<file path="config.mk">
export PLATFORM = asap7
export DESIGN_NAME = sram256x8_arb_ctrl
export DESIGN_NICKNAME = d
export VERILOG_FILES = /design/src/rtl/sram256x8_arb_ctrl.sv
export SDC_FILE = /design/constraint.sdc
export NUM_CORES = 1
export LEC_CHECK = 0
export ABC_AREA = 0
export BUFFER_PORTS_ARGS = -buffer_cell BUFx2_ASAP7_75t_R
export CELL_PAD_IN_SITES_DETAIL_PLACEMENT = 0
export CELL_PAD_IN_SITES_GLOBAL_PLACEMENT = 1
export CORE_UTILIZATION = 35
export CORNER = BC
export CTS_CLUSTER_DIAMETER = 20
export DETAILED_ROUTE_END_ITERATION = 6
export MAX_ROUTING_LAYER = M5
export PLACE_DENSITY = 0.86
export SLEW_MARGIN = 20
export SYNTH_ARGS = -nofsm -noshare
export SYNTH_HDL_FRONTEND = slang
export SYNTH_SLANG_ARGS = --single-unit
</file>
<file path="constraint.sdc">
# times in ps, capacitances in fF
create_clock -name i_clk -period 255 [get_ports i_clk]
set_input_delay 25.5 -clock i_clk [delete_from_list [all_inputs] [get_ports i_clk]]
set_output_delay 25.5 -clock i_clk [all_outputs]
set_load 1 [all_outputs]
</file>
<file path="src/rtl/sram256x8_arb_ctrl.sv">
// -----------------------------------------------------------------------------
// sram256x8_arb_ctrl
//
// Arbitrated two-requester controller for the 256x8 single-port SRAM macro
// (gf180mcu_fd_ip_sram__sram256x8m8wm1).
//
// After reset the block optionally clears every word to INIT_VALUE, then
// shares the macro between requesters A and B with round-robin arbitration.
// Every access goes through a registered command stage, so the macro pins are
// driven only by flops. Read data comes back on a fixed 3-cycle, fully
// pipelined path tagged with the requester that issued the read.
//
// Handshake: a requester raises i_x_req with its fields and holds them stable;
// o_x_gnt is combinational and the transfer completes in the cycle where
// i_x_req and o_x_gnt are both high. The requester may change fields or drop
// the request on the following cycle.
//
// Parameters
//   INIT_EN     1 = clear all 256 words after reset, 0 = skip the clear
//   INIT_VALUE  word written everywhere during the clear
//
// Ports
//   i_clk, i_rst                clock (rising edge), synchronous active-high reset
//   o_busy                      clear in progress, no grants while high
//   o_dbg_state                 FSM state (0 = INIT, 1 = RUN)
//   i_a_req / i_b_req           access request
//   i_a_we / i_b_we             1 = write, 0 = read
//   i_a_addr / i_b_addr         word address
//   i_a_wdata / i_b_wdata       write data
//   i_a_wmask / i_b_wmask       per-bit write enable, 1 = write the bit
//   o_a_gnt / o_b_gnt           combinational grant
//   o_a_rvalid / o_b_rvalid     one-cycle read-data-valid pulse
//   o_a_rdata / o_b_rdata       registered read data, holds between pulses
//   o_sram_cen                  macro chip enable, active-low
//   o_sram_gwen                 macro global write enable, active-low
//   o_sram_wen                  macro per-bit write enable, active-low
//   o_sram_a / o_sram_d         macro address / write data
//   i_sram_q                    macro read data, valid the cycle after a read
// -----------------------------------------------------------------------------
module sram256x8_arb_ctrl #(
  parameter bit         INIT_EN    = 1'b1,
  parameter logic [7:0] INIT_VALUE = 8'h00
) (
  input  logic       i_clk,
  input  logic       i_rst,
  output logic       o_busy,
  output logic       o_dbg_state,

  input  logic       i_a_req,
  input  logic       i_a_we,
  input  logic [7:0] i_a_addr,
  input  logic [7:0] i_a_wdata,
  input  logic [7:0] i_a_wmask,
  output logic       o_a_gnt,
  output logic       o_a_rvalid,
  output logic [7:0] o_a_rdata,

  input  logic       i_b_req,
  input  logic       i_b_we,
  input  logic [7:0] i_b_addr,
  input  logic [7:0] i_b_wdata,
  input  logic [7:0] i_b_wmask,
  output logic       o_b_gnt,
  output logic       o_b_rvalid,
  output logic [7:0] o_b_rdata,

  output logic       o_sram_cen,
  output logic       o_sram_gwen,
  output logic [7:0] o_sram_wen,
  output logic [7:0] o_sram_a,
  output logic [7:0] o_sram_d,
  input  logic [7:0] i_sram_q
);

  typedef enum logic {
    ST_INIT = 1'b0,
    ST_RUN  = 1'b1
  } state_t;

  state_t     r_state;
  state_t     w_state_nxt;
  logic       w_busy;

  logic [7:0] r_init_cnt;

  // Round-robin pointer: 1 means B was granted last, so A wins the next tie.
  logic       r_last_b;
  logic       w_run;
  logic       w_a_gnt;
  logic       w_b_gnt;

  // Command stage (registered macro pins)
  logic       r_sram_cen;
  logic       r_sram_gwen;
  logic [7:0] r_sram_wen;
  logic [7:0] r_sram_a;
  logic [7:0] r_sram_d;

  logic       w_cmd_cen;
  logic       w_cmd_gwen;
  logic [7:0] w_cmd_wen;
  logic [7:0] w_cmd_a;
  logic [7:0] w_cmd_d;
  logic       w_cmd_rd;
  logic       w_cmd_id;

  // Read return pipeline: stage 0 aligns with the command on the pins,
  // stage 1 aligns with i_sram_q being valid.
  logic       r_rd_v0;
  logic       r_rd_id0;
  logic       r_rd_v1;
  logic       r_rd_id1;

  logic       r_a_rvalid;
  logic       r_b_rvalid;
  logic [7:0] r_a_rdata;
  logic [7:0] r_b_rdata;

  // ---------------------------------------------------------------------------
  // FSM: state register
  // ---------------------------------------------------------------------------
  always_ff @(posedge i_clk) begin
    if (i_rst) begin
      r_state <= INIT_EN ? ST_INIT : ST_RUN;
    end else begin
      r_state <= w_state_nxt;
    end
  end

  // FSM: next state and outputs
  always_comb begin
    w_state_nxt = r_state;
    w_busy      = 1'b0;
    case (r_state)
      ST_INIT: begin
        w_busy = 1'b1;
        // The last clear write is loaded into the command stage this cycle.
        if (r_init_cnt == 8'hFF) begin
          w_state_nxt = ST_RUN;
        end
      end
      ST_RUN: begin
        w_state_nxt = ST_RUN;
      end
      default: begin
        w_state_nxt = ST_INIT;
      end
    endcase
  end

  // Clear address counter; wraps back to 0 as the FSM leaves INIT.
  always_ff @(posedge i_clk) begin
    if (i_rst) begin
      r_init_cnt <= 8'h00;
    end else if (r_state == ST_INIT) begin
      r_init_cnt <= r_init_cnt + 8'h01;
    end
  end

  // ---------------------------------------------------------------------------
  // Arbitration
  // ---------------------------------------------------------------------------
  // Grants are masked by reset directly so that nothing is granted in a reset
  // cycle even though the state register has not been updated yet.
  assign w_run   = (r_state == ST_RUN) && !i_rst;
  assign w_a_gnt = w_run && i_a_req && (!i_b_req || r_last_b);
  assign w_b_gnt = w_run && i_b_req && (!i_a_req || !r_last_b);

  always_ff @(posedge i_clk) begin
    if (i_rst) begin
      r_last_b <= 1'b1;
    end else if (w_a_gnt) begin
      r_last_b <= 1'b0;
    end else if (w_b_gnt) begin
      r_last_b <= 1'b1;
    end
  end

  // ---------------------------------------------------------------------------
  // Command selection
  // ---------------------------------------------------------------------------
  // Idle cycles deassert the enables but keep address and data, so the pins
  // only toggle when a real access is issued.
  always_comb begin
    w_cmd_cen  = 1'b1;
    w_cmd_gwen = 1'b1;
    w_cmd_wen  = 8'hFF;
    w_cmd_a    = r_sram_a;
    w_cmd_d    = r_sram_d;
    w_cmd_rd   = 1'b0;
    w_cmd_id   = 1'b0;
    if (w_busy) begin
      w_cmd_cen  = 1'b0;
      w_cmd_gwen = 1'b0;
      w_cmd_wen  = 8'h00;
      w_cmd_a    = r_init_cnt;
      w_cmd_d    = INIT_VALUE;
    end else if (w_a_gnt) begin
      w_cmd_cen = 1'b0;
      w_cmd_a   = i_a_addr;
      if (i_a_we) begin
        w_cmd_gwen = 1'b0;
        w_cmd_wen  = ~i_a_wmask;
        w_cmd_d    = i_a_wdata;
      end else begin
        w_cmd_rd = 1'b1;
        w_cmd_id = 1'b0;
      end
    end else if (w_b_gnt) begin
      w_cmd_cen = 1'b0;
      w_cmd_a   = i_b_addr;
      if (i_b_we) begin
        w_cmd_gwen = 1'b0;
        w_cmd_wen  = ~i_b_wmask;
        w_cmd_d    = i_b_wdata;
      end else begin
        w_cmd_rd = 1'b1;
        w_cmd_id = 1'b1;
      end
    end
  end

  always_ff @(posedge i_clk) begin
    if (i_rst) begin
      r_sram_cen  <= 1'b1;
      r_sram_gwen <= 1'b1;
      r_sram_wen  <= 8'hFF;
      r_sram_a    <= 8'h00;
      r_sram_d    <= 8'h00;
    end else begin
      r_sram_cen  <= w_cmd_cen;
      r_sram_gwen <= w_cmd_gwen;
      r_sram_wen  <= w_cmd_wen;
      r_sram_a    <= w_cmd_a;
      r_sram_d    <= w_cmd_d;
    end
  end

  // ---------------------------------------------------------------------------
  // Read return path
  // ---------------------------------------------------------------------------
  // Reset clears every valid bit, so reads in flight at reset never return.
  always_ff @(posedge i_clk) begin
    if (i_rst) begin
      r_rd_v0    <= 1'b0;
      r_rd_id0   <= 1'b0;
      r_rd_v1    <= 1'b0;
      r_rd_id1   <= 1'b0;
      r_a_rvalid <= 1'b0;
      r_b_rvalid <= 1'b0;
      r_a_rdata  <= 8'h00;
      r_b_rdata  <= 8'h00;
    end else begin
      r_rd_v0    <= w_cmd_rd;
      r_rd_id0   <= w_cmd_id;
      r_rd_v1    <= r_rd_v0;
      r_rd_id1   <= r_rd_id0;
      r_a_rvalid <= r_rd_v1 && !r_rd_id1;
      r_b_rvalid <= r_rd_v1 && r_rd_id1;
      if (r_rd_v1 && !r_rd_id1) begin
        r_a_rdata <= i_sram_q;
      end
      if (r_rd_v1 && r_rd_id1) begin
        r_b_rdata <= i_sram_q;
      end
    end
  end

  // ---------------------------------------------------------------------------
  // Outputs
  // ---------------------------------------------------------------------------
  assign o_busy      = w_busy;
  assign o_dbg_state = r_state;
  assign o_a_gnt     = w_a_gnt;
  assign o_b_gnt     = w_b_gnt;
  assign o_a_rvalid  = r_a_rvalid;
  assign o_b_rvalid  = r_b_rvalid;
  assign o_a_rdata   = r_a_rdata;
  assign o_b_rdata   = r_b_rdata;
  assign o_sram_cen  = r_sram_cen;
  assign o_sram_gwen = r_sram_gwen;
  assign o_sram_wen  = r_sram_wen;
  assign o_sram_a    = r_sram_a;
  assign o_sram_d    = r_sram_d;

endmodule

</file>
After elaboration in Yosys (flattened, before gate mapping)
Index checks and enable logic that the tools add are counted.

cells by class
  reduce and logical (&&, ||, !) cells = 19
  bitwise operators = 3
  add/subtract/negate cells = 1
  mux-type cells = 27
  eq/ne operators = 3

operators with widths
  kind                 number
  $mux 8               12
  $not 8->8            2
  $mux 1               14
  $add 8x1->8 const B  1
  $eq 8x8->1 const B   1
  $logic_and 1x1->1    7
  $logic_not 1->1      5
  $reduce_bool 2->1    2
  $ne 3x3->1 const B   1
  $reduce_and 3->1     1
  $reduce_or 3->1      1
  $logic_or 1x1->1     2
  $ne 2x2->1 const B   1
  $pmux 1 s2           1
  $reduce_or 2->1      1
  $not 1->1            1

storage, ports and cells
  input port bits = 62
  output and inout port bits = 48
  logic and storage cells = 69
  flip-flop bits (word level) = 58

Logic depth before layout (Yosys ltp)
Gate-level depths: netlist of the first run.

  word-level depth = 7
  gate-level depth with buffers = 6

Worst setup path after synthesis of the first run
Ideal clock, no wire load.

  kind = reg2reg
  from = register r_last_b
  to = register r_sram_wen[0], in the netlist o_sram_wen[0]
  buffers on the path = 1
  required time = 243.2 ps
  setup slack = 67.9 ps
  arrival time = 175.3 ps
  library setup time = 11.8 ps
  clock period less this slack = 187.1 ps
  cell stages (with the launch flop) = 6
  cell sequence = DFFHQNx1 -> AOI211x1 -> NAND2x1 -> BUFx2 -> AO32x1 -> OAI21x1

on the way
  word-level cells in the longest chain between the ends = 6
  elaborated cells on any way between the ends = 8
  classes of those cells = 3 x mux; 5 x reduce/logical

ends and longest elaborated chain
  what                      RTL line  source
  start: declaration        87        logic r_last_b;
  start signal: assignment  171       r_last_b <= 1'b1;
  start signal: assignment  173       r_last_b <= 1'b0;
  start signal: assignment  175       r_last_b <= 1'b1;
  $logic_not 1->1           167       assign w_b_gnt = w_run && i_b_req && (!i_a_req || !r_last_b);
  $logic_or 1x1->1          167
  $logic_and 1x1->1         167
  $mux 8                    209       end else if (w_b_gnt) begin
  $mux 8 *                  198       end else if (w_a_gnt) begin
  $mux 8 *                  192       if (w_busy) begin
  end signal: assignment    233       r_sram_wen <= w_cmd_wen;
  end: declaration          95        logic [7:0] r_sram_wen;

Every way passes the cells marked *; elsewhere a longest branch is shown, timed or not.
A chain may end at the register's enable or synchronous reset.

Worst setup path after layout of the first run
  from = register r_state, in the netlist o_dbg_state
  to = output port o_b_gnt

on the way
  word-level cells in the longest chain between the ends = 3

ends and longest elaborated chain
  what                            RTL line  source
  start: declaration              80        state_t r_state;
  start signal: assignment        124       r_state <= INIT_EN ? ST_INIT : ST_RUN;
  start signal: assignment        126       r_state <= w_state_nxt;
  $logic_and 1x1->1               165       assign w_run = (r_state == ST_RUN) && !i_rst;
  $logic_and 1x1->1 (2 in a row)  167
  end: declaration                63        output logic o_b_gnt,

No other way between the ends.

==> results.md, run 1 <==
* Die W at 12.7 um
* Top post-synthesis cells by area: DFFHQNx1, INVx1, AO21x1, AOI211x1, OA211x2
* Synth warn at 1
* M4 wire len at 94 um
* Mapped Cells at 315
* Core area at 112 um^2
* Yosys top cell by area: DFFHQNx1
* WHS at 1.22 ps
* Total CTS buffers at 9
* Die Y at 12.7 um
* Count of different cell masters after synthesis at 28
* Clock skew at 3.22 ps
* Number of global-route vias before repair at 3092
* Power Internal at 0.583 mW
* First drt pass iteration count at 4
* Initial Utilization at 35.6%
* Final Max Slew Viols at 0
* Clock buffer depth at 2
* Syn-to-layout area delta at 30.7%
* WL M2 at 385 um
* Commonest non-fill, non-tap cell in the layout: BUFx2
* # port buffers at 109
* CP Data Required Time at 230 ps
* Crit-path cells: NOR2x1 > OA211x2 > BUFx2
* RSZ-0062 raised after global routing: no
* Clock share of power at 45.4%
* Initial drt markers at 69
* R2R cell count at 5
* Post-Layout Cell Count at 518
* Hold path start: i_a_wmask[4]
* GP Congestion at 0.535
* FF-to-FF End: o_sram_d[0]
* WHS Path Cells at 3
* Setup violations, final at 0
* Multi-input gate area at 17.8 um^2
* # diodes at 0
* Worst hold path class: input port to register
* # rows at 39
* Leak pwr at 31.3 nW
* Vias at 3328
* Later-pin clock latency in the skew report at 46 ps
* DR vias/cell at 6.42
* Total wire length at 949 um
* Max stage delay on crit path at 67 ps
* Minimum clock period at 243 ps
* Fmax at 4120 MHz
* Worst setup EP type: primary output
* Startpoint Class: register
* Critical path's slowest cell: DFFHQNx1
* Dpl cells at 485
* Sequential Power Share at 46.8%
* WS Path Type: register to primary output
* Die Area at 161 um^2
* WL/cell at 1.83 um
* Seq/Total Area, Yosys at 42.4%
* Combinational fraction of design power at 7.8%
* Largest net degree at the start of global routing at 42
* Final Hold Violating Endpoints at 0
* Max_slew headroom at 76.0%
* Root buffer cell: BUFx4
* Post-Route Setup TNS at 0 ps
* Post-CTS setup buffers at 0
* CTS sink cnt at 58
* Worst Path Arrival at 217 ps
* Post-synth top area share at 42.4%
* Syn_area_per_cell at 0.127 um^2
* Internal reg-to-reg setup slack at 36 ps
* Share of layout cells above drive strength 1 at 41.6%
* Syn Nets at 377
* Sw frac at 21.9%
* Fillers at 597
* NumNets Final at 497
* Final period util at 95.3%
* Worst r2r src: o_dbg_state
* Worst vdd ir at 0.00534 V
* CTS-repair resized insts at 0
* Sequential cell area at 16.9 um^2
* Worst Tran Pin Value at 76.9 ps
* H-tree levels at 3
* Most frequent cells in the layout: BUFx2, INVx1, DFFHQNx1
* Clock-pin slew on the worst setup and hold paths at 17 ps
* WL M3 at 421 um
* CTS tree: done
* Synth Cell Area at 39.9 um^2
* Routed Antenna Nets at 0
* Maxcap violations at 0
* # hold bufs at CTS at 9
* Net Switching at 0.163 mW
* FF+latch count, synth at 58
* GRT Total Usage at 9.40%
* Cell Pwr Density at 14300 mW/mm^2
* First-pass GRT wire length at 1.50 mm
* DR DRC count at 0
* DP Wirelength at 719 um
* Outcome: finished, final reports clean
* Grt total ovfl at 0
* Io pins at 110
* Hold Path End: o_sram_wen[4]
* CP Max Fanout at 12
cell type report:
cell class | instances | share of cell area (%)
multi-input cells | 163 | 34.2
flip-flops and latches | 58 | 32.5
repair buffers | 133 | 18.9
inverters | 70 | 5.88
well taps | 78 | 4.36
clock buffers | 14 | 3.86
clock inverters | 2 | 0.280
synth_stat cells (all sizes together):
master  number
AND2         3
AND3        17
AND4         8
AND5         8
AO21        24
AO221        4
AO32        14
AOI21        4
AOI211      12
BUF         24
DFFHQN      58
INV         70
NAND2       18
NOR2         6
OA211       18
OAI21        9
OAI22        4
OR2          4
OR3          3
OR4          3
OR5          2
XOR2         2
worst max-delay path: cells and delay by family, from the launching register on:
family	cells	cell delay (ps)
buffers and inverters	1	16
and+or+nand+nor	1	42
DFF	1	67
AOI/OAI and AO/OA	1	45
per-stage QoR:
step | total power [mW] | utilization (%) | worst slack [ps] | cell area, um^2
4_1_cts | 0.748 | 46.0 | 12.6 | 51.5
3_5_place_dp | 0.414 | 43.5 | 36.6 | 48.7
3_3_place_gp | 0.414 | 43.5 | 41.9 | 48.7
6_report | 0.747 | 46.5 | 12.0 | 52.1
5_1_grt | 0.763 | 46.5 | 3.51 | 52.1
2_1_floorplan | 0.385 | - | 67.9 | 39.9
worst max-delay path by stage:
stage	from	endpoint	depth (start not counted)
after global routing	o_dbg_state	o_b_gnt	3
after floorplan	r_last_b	o_sram_wen[0]	5
after CTS	o_dbg_state	o_b_gnt	3
final	o_dbg_state	o_b_gnt	3
after global placement	o_dbg_state	o_sram_d[4]	5
after detailed placement	o_dbg_state	o_sram_d[6]	5
registers in the layout, indices dropped and copies added (netlist names):
| signal | count |
|---|---|
| o_a_rdata | 8 |
| o_a_rvalid | 1 |
| o_b_rdata | 8 |
| o_b_rvalid | 1 |
| o_dbg_state | 1 |
| o_sram_a | 8 |
| o_sram_cen | 1 |
| o_sram_d | 8 |
| o_sram_gwen | 1 |
| o_sram_wen | 8 |
| r_init_cnt | 8 |
| r_last_b | 1 |
| r_rd_id0 | 1 |
| r_rd_id1 | 1 |
| r_rd_v0 | 1 |
| r_rd_v1 | 1 |
per-layer routing:
metal  part of all wire, %  up-vias  global-route usage [%]
M1                       -     1325                       -
M4                     9.9       60                    3.02
M5                     5.1        0                    2.84
M7                       0        -                       -
M2                      41     1705                    16.8
M6                       0        0                       -
M3                      44      238                    12.9
power groups by stage:
stage	Clock, mW	Sequential, mW	Combinational, mW
global placement	0	0.361	0.0526
global route	0.352	0.349	0.0616
finish	0.339	0.349	0.0582
floorplan	0	0.360	0.0252
CTS	0.342	0.350	0.0560
detailed placement	0	0.361	0.0526
logic make-up (layout without fill, tap and decap cells):
kind of cell           after synthesis  in the layout  share of synthesized area [%]
XOR/XNOR                             2              2                          0.804
buffers and inverters               94            219                           12.8
flip-flops                          58             58                           42.4
AO/OA/AOI/OAI                       89             89                           26.6
AND/OR/NAND/NOR                     72             72                           17.3
Power figures use the tool's default switching activity.
==> run 2, diff against run 1 <==
- GPL_TIMING_DRIVEN: default -> 0
==> results.md, run 2 (synthesis gave the netlist of run 1 again) <==
* Io pins at 110 (unchanged)
* Worst hold path class: input port to register (unchanged)
* Sequential cell area at 16.9 um^2 (unchanged)
* R2R cell count at 6 (was 5)
* Cell Pwr Density at 13400 mW/mm^2 (was 14300 mW/mm^2)
* GRT Total Usage at 9.43% (was 9.40%)
* Combinational fraction of design power at 8.8% (was 7.8%)
* Sw frac at 25.7% (was 21.9%)
* CTS sink cnt at 58 (unchanged)
* H-tree levels at 3 (unchanged)
* Minimum clock period at 229 ps (was 243 ps)
* CP Max Fanout at 10 (was 12)
* # diodes at 0 (unchanged)
* Setup violations, final at 0 (unchanged)
* Root buffer cell: BUFx4 (unchanged)
* NumNets Final at 517 (was 497)
* Maxcap violations at 0 (unchanged)
* Number of global-route vias before repair at 3201 (was 3092)
* Total wire length at 963 um (was 949 um)
* Largest net degree at the start of global routing at 13 (was 42)
* Syn-to-layout area delta at 34.3% (was 30.7%)
* CP Data Required Time at 230 ps (about the same)
* Total CTS buffers at 9 (unchanged)
* Fmax at 4370 MHz (was 4120 MHz)
* WL M3 at 427 um (was 421 um)
* Final Hold Violating Endpoints at 0 (unchanged)
* Sequential Power Share at 48.5% (was 46.8%)
* Worst Path Arrival at 203 ps (was 217 ps)
* Net Switching at 0.184 mW (was 0.163 mW)
* # rows at 39 (unchanged)
* FF-to-FF End: o_sram_d[3] (was o_sram_d[0])
* RSZ-0062 raised after global routing: no (unchanged)
* Die W at 12.7 um (unchanged)
* Core area at 112 um^2 (unchanged)
* First-pass GRT wire length at 1.52 mm (was 1.50 mm)
* Worst setup EP type: primary output (unchanged)
* Die Area at 161 um^2 (unchanged)
* Post-Route Utilization at 47.8% (was 46.5%)
* Worst r2r src: r_last_b (was o_dbg_state)
* Die Y at 12.7 um (unchanged)
* Internal reg-to-reg setup slack at 48 ps (was 36 ps)
* CTS tree: done (unchanged)
* Clock-pin slew on the worst setup and hold paths at 17 ps (about the same)
* Initial Utilization at 35.6% (unchanged)
* Power Internal at 0.532 mW (was 0.583 mW)
* Final period util at 89.7% (was 95.3%)
* Total power at 0.717 mW (was 0.747 mW)
* Initial drt markers at 117 (was 69)
* Max_slew headroom at 79.4% (was 76.0%)
* Share of layout cells above drive strength 1 at 44.3% (was 41.6%)
* Routed Antenna Nets at 0 (unchanged)
* GP Congestion at 0.544 (was 0.535)
* Multi-input gate area at 17.9 um^2 (was 17.8 um^2)
* WHS at 1.47 ps (was 1.22 ps)
* DR DRC count at 0 (unchanged)
* Vias at 3293 (was 3328)
* Commonest non-fill, non-tap cell in the layout: BUFx2 (unchanged)
* Most frequent cells in the layout: BUFx2, INVx1, DFFHQNx1 (unchanged)
* Leak pwr at 32.7 nW (was 31.3 nW)
* Outcome: finished, final reports clean (unchanged)
* Later-pin clock latency in the skew report at 46 ps (about the same)
* Worst Setup EP: o_a_gnt (was o_b_gnt)
* M4 wire len at 92 um (was 94 um)
* Post-Route Setup TNS at 0 ps (unchanged)
* Clock share of power at 42.7% (was 45.4%)
* WL M2 at 400 um (was 385 um)
* # port buffers at 109 (unchanged)
* Worst vdd ir at 0.00555 V (was 0.00534 V)
* Final Max Slew Viols at 0 (unchanged)
* WL/cell at 1.79 um (was 1.83 um)
* DP Wirelength at 739 um (was 719 um)
* First drt pass iteration count at 3 (was 4)
* Grt total ovfl at 0 (unchanged)
* Clock skew at 2.35 ps (was 3.22 ps)
* Worst Tran Pin Value at 65.8 ps (was 76.9 ps)
* CP startpoint: r_last_b (was o_dbg_state)
* Fillers at 593 (was 597)
* WS Path Type: register to primary output (unchanged)
* Startpoint Class: register (unchanged)
* DR vias/cell at 6.12 (was 6.42)
* WHS Path Cells at 3 (unchanged)
* Clock buffer depth at 2 (unchanged)
==> run 2: changes by cell type in the layout (fill, tap and decap cells not counted) <==
cell / change
BUFx2: +20
BUFx3: -4
INVx5: +3
BUFx12: -2
BUFx6f: +1
BUFx8: +1
INVx6: +1
NAND2x1: -1
NAND2x2: +1
==> run 2: layer usage <==
metal | GRT usage, % | part of all wire (%) | vias to the layer above
M7 | - | 0 | -
M6 | - | 0 | 0
M5 | 2.53 | 4.4 | 0
M4 | 2.82 | 9.6 | 62
M3 | 13.7 | 44 | 206
M2 | 16.5 | 42 | 1660
M1 | - | - | 1365
==> run 2: through the flow <==
stage          std cells  worst slack, ps  area, um^2
3_5_place_dp         502             33.6        50.1
6_report             538             26.3        53.6
2_1_floorplan        315             67.9        39.9
4_1_cts              536             25.8        53.4
5_1_grt              538             17.7        53.6
3_3_place_gp         502             36.6        50.1
==> run 2: what timing repair did <==
action                                 in CTS  in global routing
setup buffers                               1                  0
setup endpoints to repair                   1                  0
endpoints found under the hold margin      25                  2
gates resized for setup                     1                  0
hold buffers                               17                  2
==> run 2: final cells by class <==
cell class / instances / area share [%]
Tap cell: 78 / 4.25
Clock inverter: 6 / 1.06
Timing Repair Buffer: 129 / 17.6
Buffer: 24 / 3.84
Inverter: 70 / 5.72
Clock buffer: 10 / 2.53
Multi-Input combinational cell: 163 / 33.4
Sequential cell: 58 / 31.6
==> run 2: power groups by stage <==
stage                     Sequential [mW]  Clock (mW)  Combinational, mW
final                               0.348       0.306             0.0632
after global routing                0.348       0.318             0.0666
after CTS                           0.348       0.308             0.0627
after detailed placement            0.360           0             0.0567
after global placement              0.360           0             0.0563
after floorplan                     0.360           0             0.0252
==> run 2: worst min path at each step <==
stage                      start       endpoint
floorplan            i_b_addr[1]    o_sram_a[1]
global placement         r_rd_v0        r_rd_v1
detailed placement       r_rd_v0        r_rd_v1
CTS                 i_a_wmask[7]  o_sram_wen[7]
global route        i_b_wmask[0]  o_sram_wen[0]
finish              i_b_wmask[3]  o_sram_wen[3]
==> run 2: critical path, cell delays in order (launching register included) <==
cell and delay (ps):
DFFHQNx1 50, AOI211x1 33, NAND2x2 28, BUFx6f 22, INVx1 6, BUFx2 14
==> run 3, diff against run 2 <==
==> constraint.sdc (replaced) <==
# times in ps, capacitances in fF
create_clock -name i_clk -period 255 [get_ports i_clk]
set_input_delay 51 -clock i_clk [delete_from_list [all_inputs] [get_ports i_clk]]
set_output_delay 51 -clock i_clk [all_outputs]
set_load 1 [all_outputs]
==> results.md, run 3 (synthesis gave the netlist of run 1 again) <==
* Share of layout cells above drive strength 1 at 42.2% (was 44.3%)
* Syn-to-layout area delta at 31.0% (was 34.3%)
* M4 usage at 2.87% (was 2.82%)
* GRT Total Usage at 9.25% (was 9.43%)
* Worst hold path class: input port to register (unchanged)
* Maxcap violations at 0 (unchanged)
* Die Area at 161 um^2 (unchanged)
* Final period util at 97.8% (was 89.7%)
* Fmax at 4010 MHz (was 4370 MHz)
* Fillers at 591 (was 593)
* Cell Pwr Density at 13600 mW/mm^2 (was 13400 mW/mm^2)
* GR Layer Usage M3 at 13.4% (was 13.7%)
* Worst Setup EP: o_a_gnt (unchanged)
* Worst Path Arrival at 198 ps (was 203 ps)
* Worst setup EP type: primary output (unchanged)
* DR DRC count at 0 (unchanged)
* First-pass GRT wire length at 1.49 mm (was 1.52 mm)
* CP Data Required Time at 204 ps (was 230 ps)
* R2R cell count at 6 (unchanged)
* FF-to-FF End: o_sram_d[3] (unchanged)
* Worst path depth at 5 (unchanged)
* Final Hold Violating Endpoints at 0 (unchanged)
* # hold bufs at CTS at 0 (was 17)
* Worst path top cell family by delay: flip-flops (unchanged)
* Power Internal at 0.528 mW (was 0.532 mW)
* Crit-path cells: AOI211x1 > NAND2x2 > BUFx6f > INVx1 > BUFx2 (unchanged)
* WHS at 20.4 ps (was 1.47 ps)
* Net Switching at 0.183 mW (was 0.184 mW)
* Final Max Slew Viols at 0 (unchanged)
* Most frequent cells in the layout: BUFx2, INVx1, DFFHQNx1 (unchanged)
* Io pins at 110 (unchanged)
* # diodes at 0 (unchanged)
* Multi-input gate area at 18.0 um^2 (was 17.9 um^2)
* Routed Antenna Nets at 0 (unchanged)
* RSZ-0062 raised after global routing: yes (was no)
* Hold path start: i_b_addr[6] (was i_b_wmask[3])
* CTS tree: done (unchanged)
* Minimum clock period at 249 ps (was 229 ps)
* Total power at 0.711 mW (was 0.717 mW)
* Commonest non-fill, non-tap cell in the layout: BUFx2 (unchanged)
* Max_slew headroom at 79.4% (about the same)
* Clock-pin slew on the worst setup and hold paths at 17 ps (about the same)
* Startpoint Class: register (unchanged)
* Combinational fraction of design power at 8.0% (was 8.8%)
* H-tree levels at 3 (unchanged)
* # rows at 39 (unchanged)
* CP startpoint: r_last_b (unchanged)
* Die W at 12.7 um (unchanged)
* Outcome: finished, final reports clean (unchanged)
* DP Wirelength at 739 um (unchanged)
* Setup violations, final at 0 (unchanged)
* Clock skew at 2.43 ps (was 2.35 ps)
* Clock share of power at 43.1% (was 42.7%)
* Initial drt markers at 105 (was 117)
* WS Path Type: register to primary output (unchanged)
* Leak pwr at 31.9 nW (was 32.7 nW)
* Clock buffer depth at 2 (unchanged)
* Critical path's slowest cell: DFFHQNx1 (unchanged)
* Worst vdd ir at 0.00551 V (was 0.00555 V)
* CP Max Fanout at 10 (unchanged)
* Worst Tran Pin Value at 65.9 ps (was 65.8 ps)
* # port buffers at 109 (unchanged)
* First drt pass iteration count at 2 (was 3)
* Grt total ovfl at 0 (unchanged)
* Largest net degree at the start of global routing at 13 (unchanged)
* Worst r2r src: r_last_b (unchanged)
* Internal reg-to-reg setup slack at 52 ps (was 48 ps)
* Later-pin clock latency in the skew report at 46 ps (about the same)
* Total wire length at 945 um (was 963 um)
* GP Congestion at 0.544 (unchanged)
* CTS sink cnt at 58 (unchanged)
* Vias at 3226 (was 3293)
* Die Y at 12.7 um (unchanged)
* Top Usage Layer GRT: M2 (unchanged)
* WL/cell at 1.82 um (was 1.79 um)
* Sw frac at 25.8% (was 25.7%)
* Initial Utilization at 35.6% (unchanged)
* Worst Path Buf+Inv at 3 (unchanged)
* Total CTS buffers at 9 (unchanged)
* M2 Use GR at 16.2% (was 16.5%)
* Core area at 112 um^2 (unchanged)
* Number of global-route vias before repair at 3142 (was 3201)
* Sequential Power Share at 48.9% (was 48.5%)
* Root buffer cell: BUFx4 (unchanged)
* DR vias/cell at 6.22 (was 6.12)
* Max stage delay on crit path at 50 ps (about the same)
* NumNets Final at 498 (was 517)
* Sequential cell area at 16.9 um^2 (unchanged)
## run 3: power by group through the flow
| stage | registers (mW) | clock network [mW] | logic [mW] |
|---|---|---|---|
| after floorplan | 0.360 | 0 | 0.0252 |
| after global placement | 0.360 | 0 | 0.0563 |
| after detailed placement | 0.360 | 0 | 0.0567 |
| after CTS | 0.348 | 0.308 | 0.0570 |
| after global routing | 0.348 | 0.318 | 0.0601 |
| final | 0.348 | 0.306 | 0.0569 |
## run 3: per-stage QoR
step	area (um^2)	TNS [ps]	util (%)	instances	worst slack, ps
after floorplan	39.9	0	-	315	53.7
after global placement	50.1	-3.98	44.7	502	-3.98
after detailed placement	50.1	-5.02	44.7	502	-5.02
after CTS	52.2	0	46.6	519	0.290
after global routing	52.2	-3.21	46.6	519	-3.21
final	52.2	0	46.6	519	5.65
## run 3: how the worst min path moves through the flow
| stage | end | slack, ps | cells after the start |
|---|---|---|---|
| final | o_sram_a[6] | 20 | 3 |
| after CTS | o_sram_a[6] | 20 | 3 |
| after global placement | r_rd_v1 | 33 | 1 |
| after global routing | o_sram_a[6] | 20 | 3 |
| after detailed placement | r_rd_v1 | 33 | 1 |
| after floorplan | r_rd_id1 | 33 | 1 |
## run 3: worst min-delay path, stage by stage
cell      delay, ps
BUFx2            11
AOI211x1         10
NOR2x1            7
## run 3: final cells by class
class	count	area share, %
repair buffers	110	15.4
flip-flops and latches	58	32.4
clock buffers	10	2.60
inverters	70	5.86
plain buffers	24	3.94
clock inverters	6	1.09
well taps	78	4.36
multi-input cells	163	34.4
## run 3: what timing repair did
action,4_1_cts,5_1_grt
pin swaps,1,1
endpoints found under the setup margin,1,2
resized for setup,1,1
setup buffers,1,0
## run 3: per-layer routing
| metal | part of all wire, % | wire length, um |
|---|---|---|
| M2 | 42 | 393 |
| M3 | 44 | 414 |
| M4 | 10 | 95 |
| M5 | 4.4 | 42 |
| M6 | 0 | 0 |
| M7 | 0 | 0 |
